<file path="config.mk">
export PLATFORM = ihp-sg13g2
export DESIGN_NAME = sd_spi_card_responder
export DESIGN_NICKNAME = d
export VERILOG_FILES = /design/src/rtl/sd_spi_card_responder.sv
export SDC_FILE = /design/constraint.sdc
export NUM_CORES = 1
export LEC_CHECK = 0
export BUFFER_PORTS_ARGS = -buffer_cell sg13g2_buf_2
export CAP_MARGIN = 20
export CORE_MARGIN = 25
export CORE_UTILIZATION = 25
export CTS_CLUSTER_DIAMETER = 120
export DETAILED_ROUTE_END_ITERATION = 6
export PLACE_DENSITY = 0.46
export SKIP_CTS_REPAIR_TIMING = 1
export SYNTH_ARGS = -nofsm -noshare
export SYNTH_HDL_FRONTEND = slang
export SYNTH_SLANG_ARGS = --single-unit
</file>
<file path="constraint.sdc">
create_clock -name clk -period 3.7 [get_ports clk]
set_clock_uncertainty 0.2 [all_clocks]
set_input_delay 0.555 -clock clk [delete_from_list [all_inputs] [get_ports clk]]
set_output_delay 0.555 -clock clk [all_outputs]
set_load 0.02 [all_outputs]
</file>
<file path="src/rtl/sd_spi_card_responder.sv">
// SD SPI-mode card emulator: deframes 48-bit commands on DI, answers R1/R3/R7 on DO.
// Optional CRC7 command checking is enabled by defining SD_RESP_CRC_CHECK_EN.
module sd_spi_card_responder #(
    parameter int          NCR        = 2,
    parameter int          INIT_POLLS = 2,
    parameter logic [31:0] OCR        = 32'h00FF8000
) (
    input  logic        clk,
    input  logic        reset,
    input  logic        DI,
    output logic        DO,
    output logic        cmd_valid,
    output logic [5:0]  cmd_index,
    output logic [31:0] cmd_arg,
    output logic        frame_err,
    output logic        busy,
    output logic        in_idle
);
    localparam int         PW       = $clog2(INIT_POLLS + 2);
    localparam logic [3:0] GAP_LAST = 4'(NCR - 2);

    typedef enum logic [2:0] {HUNT, RECV, CHECK, GAP, SEND} state_t;
    state_t state, state_nxt;

    // frame_sr holds index, arg, crc7 and end bit; the tx bit is checked on the fly
    logic [45:0]   frame_sr;
    logic [5:0]    bit_cnt;
    logic [3:0]    gap_cnt;
    logic [39:0]   resp_sr;
    logic          resp_long;
    logic          app_cmd;
    logic [PW-1:0] poll_cnt;

    logic [5:0]    f_index;
    logic [31:0]   f_arg;
    logic [6:0]    f_crc;
    logic          f_end;
    logic          crc_err;

    assign f_index = frame_sr[45:40];
    assign f_arg   = frame_sr[39:8];
    assign f_crc   = frame_sr[7:1];
    assign f_end   = frame_sr[0];

`ifdef SD_RESP_CRC_CHECK_EN
    function automatic logic [6:0] crc7(input logic [39:0] d);
        logic [6:0] c;
        logic       fb;
        c = '0;
        for (int i = 39; i >= 0; i--) begin
            fb = d[i] ^ c[6];
            c  = {c[5:0], 1'b0} ^ (fb ? 7'h09 : 7'h00);
        end
        return c;
    endfunction

    assign crc_err = (crc7({2'b01, f_index, f_arg}) != f_crc);
`else
    logic unused_crc;
    assign unused_crc = ^f_crc;
    assign crc_err    = 1'b0;
`endif

    // Command side effects and response word, evaluated while in CHECK
    logic          illegal;
    logic          resp_is_long;
    logic          n_in_idle;
    logic          n_app_cmd;
    logic [PW-1:0] n_poll;
    logic [7:0]    r1;
    logic [39:0]   resp_word;

    always_comb begin
        n_in_idle    = in_idle;
        n_app_cmd    = app_cmd;
        n_poll       = poll_cnt;
        illegal      = 1'b0;
        resp_is_long = 1'b0;
        if (!crc_err) begin
            n_app_cmd = 1'b0;
            case (f_index)
                6'd0: begin
                    n_in_idle = 1'b1;
                    n_poll    = '0;
                end
                6'd8:  resp_is_long = 1'b1;
                6'd16: ;
                6'd55: n_app_cmd = 1'b1;
                6'd41: begin
                    if (!app_cmd)
                        illegal = 1'b1;
                    else if (poll_cnt < PW'(INIT_POLLS)) begin
                        n_poll    = poll_cnt + PW'(1);
                        n_in_idle = 1'b1;
                    end else
                        n_in_idle = 1'b0;
                end
                6'd58: resp_is_long = 1'b1;
                default: illegal = 1'b1;
            endcase
        end
        r1        = {4'b0000, crc_err, illegal, 1'b0, n_in_idle};
        resp_word = {r1, 32'h0};
        if (resp_is_long)
            resp_word = (f_index == 6'd8) ? {r1, 20'h0, 4'h1, f_arg[7:0]}
                                          : {r1, ~n_in_idle, OCR[30:0]};
    end

    always_ff @(posedge clk or posedge reset) begin
        if (reset) state <= HUNT;
        else       state <= state_nxt;
    end

    // CHECK is the first of the NCR idle cycles, so GAP covers the remaining NCR-1
    always_comb begin
        state_nxt = state;
        case (state)
            HUNT: if (!DI) state_nxt = RECV;
            RECV: begin
                if (bit_cnt == 6'd0 && !DI) state_nxt = HUNT;
                else if (bit_cnt == 6'd46)  state_nxt = CHECK;
            end
            CHECK: begin
                if (!f_end)        state_nxt = HUNT;
                else if (NCR == 1) state_nxt = SEND;
                else               state_nxt = GAP;
            end
            GAP:  if (gap_cnt == GAP_LAST) state_nxt = SEND;
            SEND: if (bit_cnt == (resp_long ? 6'd39 : 6'd7)) state_nxt = HUNT;
            default: state_nxt = HUNT;
        endcase
    end

    always_ff @(posedge clk or posedge reset) begin
        if (reset) begin
            frame_sr  <= '0;
            bit_cnt   <= '0;
            gap_cnt   <= '0;
            resp_sr   <= '1;
            resp_long <= 1'b0;
            app_cmd   <= 1'b0;
            poll_cnt  <= '0;
            in_idle   <= 1'b1;
            cmd_valid <= 1'b0;
            cmd_index <= '0;
            cmd_arg   <= '0;
            frame_err <= 1'b0;
        end else begin
            cmd_valid <= 1'b0;
            frame_err <= 1'b0;
            case (state)
                HUNT: bit_cnt <= '0;
                RECV: begin
                    bit_cnt <= bit_cnt + 6'd1;
                    if (bit_cnt != 6'd0) frame_sr <= {frame_sr[44:0], DI};
                end
                CHECK: begin
                    gap_cnt <= '0;
                    bit_cnt <= '0;
                    if (!f_end)
                        frame_err <= 1'b1;
                    else begin
                        cmd_index <= f_index;
                        cmd_arg   <= f_arg;
                        cmd_valid <= !crc_err;
                        in_idle   <= n_in_idle;
                        app_cmd   <= n_app_cmd;
                        poll_cnt  <= n_poll;
                        resp_sr   <= resp_is_long ? resp_word : {resp_word[39:32], 32'hFFFF_FFFF};
                        resp_long <= resp_is_long;
                    end
                end
                GAP:  gap_cnt <= gap_cnt + 4'd1;
                SEND: begin
                    resp_sr <= {resp_sr[38:0], 1'b1};
                    bit_cnt <= bit_cnt + 6'd1;
                end
                default: ;
            endcase
        end
    end

    assign DO   = (state == SEND) ? resp_sr[39] : 1'b1;
    assign busy = (state != HUNT);

endmodule

</file>
==> run_results.csv, run 1 <==
group,metric,value,unit
synth,top_cells_by_count_synth,"144 x dfrbpq_1, 81 x mux2_1, 41 x nand2_1",
synth,syn-instance-count,502,
sta,timing_worst_slew_pin_value,345.9,ps
power_and_ir_drop,vdd_ir_drop_max,4712,µV
sta,rsz0062_at_grt,"no",
grt,grt_most_used_layer,"Metal2",
final_layout,area_growth_syn_to_layout,17.62,%
synth,netlist-cell-type-count,33,
worst_setup_path,critical_path.endpoint_type,"output pin",
worst_setup_path,required,2940,ps
synth,seq_area_frac_synth,0.6279,
worst_setup_path,cp.arrival,1460,ps
route,detailedRoute.firstPassIterationCount,4,
route,drt-vias-per-instance,6.306,
clock_tree,clk_pin_slew_worst_paths,30,ps
synth,postSynthAreaPerCell,22.38,µm²
final_layout,multiInputGateArea,3545,µm²
route,vias,4036,
sta,final_max_slew_viol_count,0,
final_layout,finalNonFillerCells,640,
grt,grt_pass1_vias,4579,
power_and_ir_drop,power_density,357.9,nW/µm²
sta,final.hold.worst_slack,85.55,ps
outcome,violations,"max-fanout violations",
route,final_antenna_net_count,0,
floorplanning,design.die.area,68650,µm²
flow_run,timing.max_cap.violations,0,
clock_tree,cts_tree,"done",
final_layout,fin_nets,629,
sta,worst_slew_margin_relative_to_its_limit,0.8621,
sta,timing.fmax,450.6,MHz
clock_tree,clock_sink_count,144,
floorplanning,floorplan.initialDensity,0.2559,
sta,setup_viol,0,
worst_hold_path,worst_hold_path_type,"flop to flop",
place,globalplace.congestion,0.4871,
sta,setup_total_negative_slack,0,ps
floorplanning,placement_rows,55,
sta,period_share,0.5998,
final_layout,antennaDiodeCount,0,
synth,synth.most_common_cell,"dfrbpq_1",
grt,number_of_antenna_violations_at_the_first_check_in_global_routing,0,
clock_tree,clk-insertion-delay-late,380,ps
sta,fanout_violations,1,
final_layout,filler_cells,2826,
route,detail_route.wirelength,18340,µm
synth,mappedNetlistArea,11240,µm²
floorplanning,core,43910,µm²
clock_tree,cts_root_buffer,"buf_8",
final_layout,layout.area.seq,7054,µm²
route,route.detailed.drc,0,
place,dp_cell_count,575,
grt,groute.layer.metal2.usage,0.08480,
place,place_area,11620,µm²
grt,grt.overflow.total,0,
place,buffer_ports.inserted,45,
worst_setup_path,timing.critical_path.fanout_max,8,
synth,synth.yosys.warnings,1,
sta,layout_min_cycle_time,2219,ps
worst_setup_path,crit_path_start_kind,"flop",
worst_setup_path,timing.setup.critical_path_class,"flop to output pin",
power_and_ir_drop,overall_power,4730,µW
route,drt_iter0_drc,129,
place,place_hpwl,13320,µm
clock_tree,ctsHtreeMaxLevel,5,
sta,final-hold-violation-count,0,
synth,synth.top_cell.area_share,0.6279,
power_and_ir_drop,leakagePower,2.010,µW
grt,grt_start_max_net_pins,17,
grt,metal4_usage,0,
synth,synth.net_count,505,
synth,ys.flop_type,"dfrbpq_1",
grt,metal3_usage,0.06339,
grt,groute.usage.overall,0.03655,
clock_tree,number_of_buffers_on_the_longest_clock_path,3,
synth,cell_accounting_for_the_most_synthesized_area,"dfrbpq_1",
floorplanning,top_level_ports,46,
clock_tree,cts_buffer_count,49,
final_layout,layout.cell_area.non_filler,13220,µm²
final_layout,drive_gt1_frac,0.1625,
grt,first_pass_grt_wire_length,29630,µm
floorplanning,die_w,262.0,µm
outcome,status,"finished, violations left",
synth,ys_top_cells_by_area,"dfrbpq_1 63%, mux2_1 13%, a22oi_1 3.3%, nand2_1 2.6%, o21ai_1 2.3%",
floorplanning,tapcell.inserted,0,
floorplanning,die_y,262.0,µm
synth,synth-seq-cells,144,
route,route.detailed.wl_per_inst,28.65,µm
[state kept, by name, summed over array words and instances (netlist names), 2 cells and up]
signal     cells
bit_cnt        6
cmd_arg       32
cmd_index      6
frame_sr      46
gap_cnt        4
poll_cnt       2
resp_sr       40
state          3
[where the power goes]
part	total [µW]	internal, µW	switching, µW
combinational	481	277	204
sequential	2400	2320	84.0
clock	1850	1290	553
total	4730	3890	840
[cell type report]
class,instances,area share
repair buffers,111,0.06713
multi-input cells,297,0.2683
clock buffers,49,0.1138
inverters,23,0.01043
clock inverters,16,0.006590
flip-flops and latches,144,0.5338
[placed cells by master, fill, tap and decap left out]
cell        n
dfrbpq_1  144
mux2_1     81
buf_1      66
buf_2      45
nand2_1    41
inv_1      38
a22oi_1    34
buf_8      33
o21ai_1    28
a21oi_1    22
buf_16     16
nand2b_1   15
nand3_1    11
nor2_1     10
nor3_1      7
a21o_1      6
a21oi_2     6
and2_1      5
nor2b_1     5
nor4_1      4
or2_1       4
xor2_1      3
nand4_1     3
or4_1       2
nand3b_1    2
a221oi_1    2
nor2_2      1
nor4_2      1
nor3_2      1
inv_8       1
and3_1      1
or3_1       1
xnor2_1     1
[worst paths after layout]
path / start / endpoint / slack (ps) / depth (start not counted)
max in group asynchronous: reset / frame_sr[32] / 2050 / 6
min: resp_sr[15] / resp_sr[16] / 90 / 2
min in group asynchronous: reset / frame_sr[14] / 430 / 3
max: state[2] / DO / 1480 / 6
min reg2reg: resp_sr[15] / resp_sr[16] / 90 / 2
max reg2reg: state[0] / frame_sr[13] / 1670 / 9
[cells by family (layout without fill, tap and decap cells)]
| family | after synthesis | count (layout) | synth area share |
|---|---|---|---|
| muxes | 81 | 81 | 0.1308 |
| xor gates and xnor gates | 4 | 4 | 0.005168 |
| DFF | 144 | 144 | 0.6279 |
| buffers and inverters | 61 | 199 | 0.05668 |
| and+or+nand+nor | 114 | 114 | 0.08914 |
| AOI/OAI and AO/OA | 98 | 98 | 0.09032 |
[through the flow]
step	utilization	setup slack, ps
after floorplan	-	281.1
after global placement	0.2648	1682
after detailed placement	0.2648	1628
after CTS	0.3010	1423
after global routing	0.3010	1334
final	0.3010	1481
[per-layer routing]
metal / vias up / routed length, µm
Metal1: 2139 / -
Metal2: 1874 / 9508
Metal3: 23 / 8733
Metal4: 0 / 93
Metal5: - / 0
[worst max-delay path: stages, from the launching register on]
cell and delay (ps):
dfrbpq_1 240, buf_1 160, inv_1 130, nor2_1 150, buf_1 210, nand2_1 90
buf_2 110
Note: power is estimated with default switching activity, not from simulation.
==> run 2: changes to the inputs <==
==> constraint.sdc (replaced) <==
create_clock -name clk -period 2.1 [get_ports clk]
set_clock_uncertainty 0.2 [all_clocks]
set_input_delay 0.315 -clock clk [delete_from_list [all_inputs] [get_ports clk]]
set_output_delay 0.315 -clock clk [all_outputs]
set_load 0.02 [all_outputs]
==> run_results.csv, run 2 (same netlist as run 1, synthesis figures left out) <==
group,metric,value,unit
worst_setup_path,slowest_stage,"nor2_1",
worst_setup_path,maximum_single_stage_delay_on_the_critical_path,250,ps
worst_setup_path,r2r_setup_slack,340,ps
final_layout,layout.area.seq,7054,µm²
power_and_ir_drop,leakagePower,2.002,µW
worst_setup_path,worstReg2RegStart,"state[0]",
place,buffer_ports.inserted,45,
route,final_antenna_net_count,0,
route,route.detailed.drc,0,
worst_setup_path,crit_path_start_kind,"flop",
grt,metal4_usage,0.002950,
final_layout,drive_gt1_frac,0.1690,
route,wl_metal3,8631,µm
sta,final_max_slew_viol_count,0,
floorplanning,tapcell.inserted,0,
power_and_ir_drop,vdd_ir_drop_max,8696,µV
route,wl_metal2,9234,µm
place,dp_cell_count,579,
power_and_ir_drop,power_density,628.1,nW/µm²
clock_tree,ctsHtreeMaxLevel,5,
sta,final-hold-violation-count,0,
power_and_ir_drop,switching_fraction_of_total_power,0.1771,
sta,timing_worst_slew_pin_value,300.2,ps
route,detail_route.wirelength,18170,µm
final_layout,final_common_cell,"dfrbpq_1",
clock_tree,cts_tree,"done",
sta,setup_total_negative_slack,0,ps
grt,number_of_antenna_violations_at_the_first_check_in_global_routing,0,
power_and_ir_drop,p_comb_frac,0.103,
worst_setup_path,length_in_cells_of_the_worst_reg_to_reg_path,8,
worst_setup_path,family_with_the_most_delay_on_the_worst_path,"simple AND/OR/NAND/NOR gates",
floorplanning,die_w,262.0,µm
grt,groute.layer.metal2.usage,0.08235,
floorplanning,die_y,262.0,µm
grt,grt_most_used_layer,"Metal2",
flow_run,timing.max_cap.violations,0,
final_layout,multiInputGateArea,3545,µm²
sta,period_share,0.8718,
grt,grt_pass1_vias,4495,
worst_hold_path,worst_hold_path_type,"input port to async pin",
place,place_hpwl,13340,µm
floorplanning,placement_rows,55,
sta,worst_slew_margin_relative_to_its_limit,0.8803,
final_layout,layout.cell_area.non_filler,13270,µm²
route,vias,3994,
clock_tree,clk_pin_slew_worst_paths,30,ps
floorplanning,core,43910,µm²
floorplanning,design.die.area,68650,µm²
power_and_ir_drop,power.share.sequential,0.507,
sta,rsz0062_at_grt,"no",
final_layout,largest_registers,"frame_sr x46, resp_sr x40, cmd_arg x32",
sta,fanout_violations,1,
worst_setup_path,cp.arrival,1320,ps
outcome,violations,"max-fanout violations",
final_layout,flip_flop_count_of_the_largest_register_all_copies_and_words_added,46,
place,place_area,11660,µm²
sta,timing.fmax,546.2,MHz
clock_tree,clock_sink_count,144,
place,globalplace.congestion,0.4850,
worst_setup_path,worstReg2RegEnd,"resp_sr[5]",
worst_setup_path,critical_path.endpoint_type,"output pin",
worst_setup_path,cp.buffers_inverters,2,
grt,grt_start_max_net_pins,17,
clock_tree,cts_root_buffer,"buf_8",
final_layout,leading_cell_types_in_the_layout_fill_and_taps_excluded,"144 x dfrbpq_1, 81 x mux2_1, 66 x buf_1",
worst_setup_path,timing.critical_path.fanout_max,8,
route,amount_of_wire_on_metal4_after_detailed_routing,301,µm
worst_setup_path,path_cells,"buf_1, or2_1, nor2_1, nand2_1, buf_2",
route,detailedRoute.firstPassIterationCount,4,
floorplanning,top_level_ports,46,
worst_setup_path,timing.setup.critical_path_class,"flop to output pin",
final_layout,filler_cells,2852,
grt,first_pass_grt_wire_length,29460,µm
final_layout,area_growth_syn_to_layout,18.10,%
power_and_ir_drop,p_clk_frac,0.390,
floorplanning,floorplan.initialDensity,0.2559,
final_layout,finalNonFillerCells,645,
grt,metal3_usage,0.06225,
clock_tree,clk-insertion-delay-late,370,ps
grt,grt.overflow.total,0,
final_layout,antennaDiodeCount,0,
clock_tree,cts_buffer_count,49,
grt,groute.usage.overall,0.03635,
worst_setup_path,required,1580,ps
final_layout,fin_nets,634,
sta,layout_min_cycle_time,1831,ps
clock_tree,number_of_buffers_on_the_longest_clock_path,3,
power_and_ir_drop,p_int,6857,µW
final_layout,largest_register,"frame_sr",
route,route.detailed.wl_per_inst,28.17,µm
sta,setup_viol,0,
route,drt-vias-per-instance,6.192,
route,drt_iter0_drc,106,
power_and_ir_drop,p_sw,1477,µW
outcome,status,"finished, violations left",
-- run 2: changes by cell type in the layout (fill, tap and decap cells not counted), sizes merged --
| cell | before | now |
|---|---|---|
| buf | 160 | 164 |
| dlygate4sd3 | 0 | 1 |
-- run 2: per-layer routing --
layer,part of all wire,up-vias
Metal2,0.51,1796
Metal3,0.47,44
Metal5,0.00028,-
Metal1,-,2152
Metal4,0.017,2
-- run 2: worst max path at each step --
| stage | from | end | slack, ps | cells past startpoint |
|---|---|---|---|---|
| 2_1_floorplan | reset | app_cmd | 120 | 1 |
| 3_3_place_gp | state[0] | resp_sr[5] | 380 | 8 |
| 3_5_place_dp | state[0] | resp_sr[5] | 350 | 8 |
| 4_1_cts | state[0] | DO | 220 | 5 |
| 5_1_grt | state[0] | DO | 130 | 5 |
| 6_report | state[0] | DO | 270 | 5 |
-- run 2: power by group through the flow --
stage                     logic (µW)  clock network (µW)  registers, µW
after floorplan                  810                   0           4210
after global placement           853                   0           4260
after detailed placement         863                   0           4260
after CTS                        869                3300           4230
after global routing             934                3440           4250
final                            858                3250           4220
-- run 2: cell type report --
cell class / instances / area share
repair buffers: 116 / 0.07082
flip-flops and latches: 144 / 0.5316
inverters: 23 / 0.01053
clock inverters: 16 / 0.006563
clock buffers: 49 / 0.1133
multi-input cells: 297 / 0.2672
-- run 2: stage by stage --
stage                     total power, µW  setup WS (ps)  hold slack [ps]    util
final                                8336          269.2            5.909  0.3022
after global routing                 8629          126.9            6.209  0.3022
after CTS                            8400          218.4           -35.80  0.3019
after detailed placement             5126          348.7            72.95  0.2656
after global placement               5112          381.3            73.61  0.2656
after floorplan                      5016          122.9            63.00       -
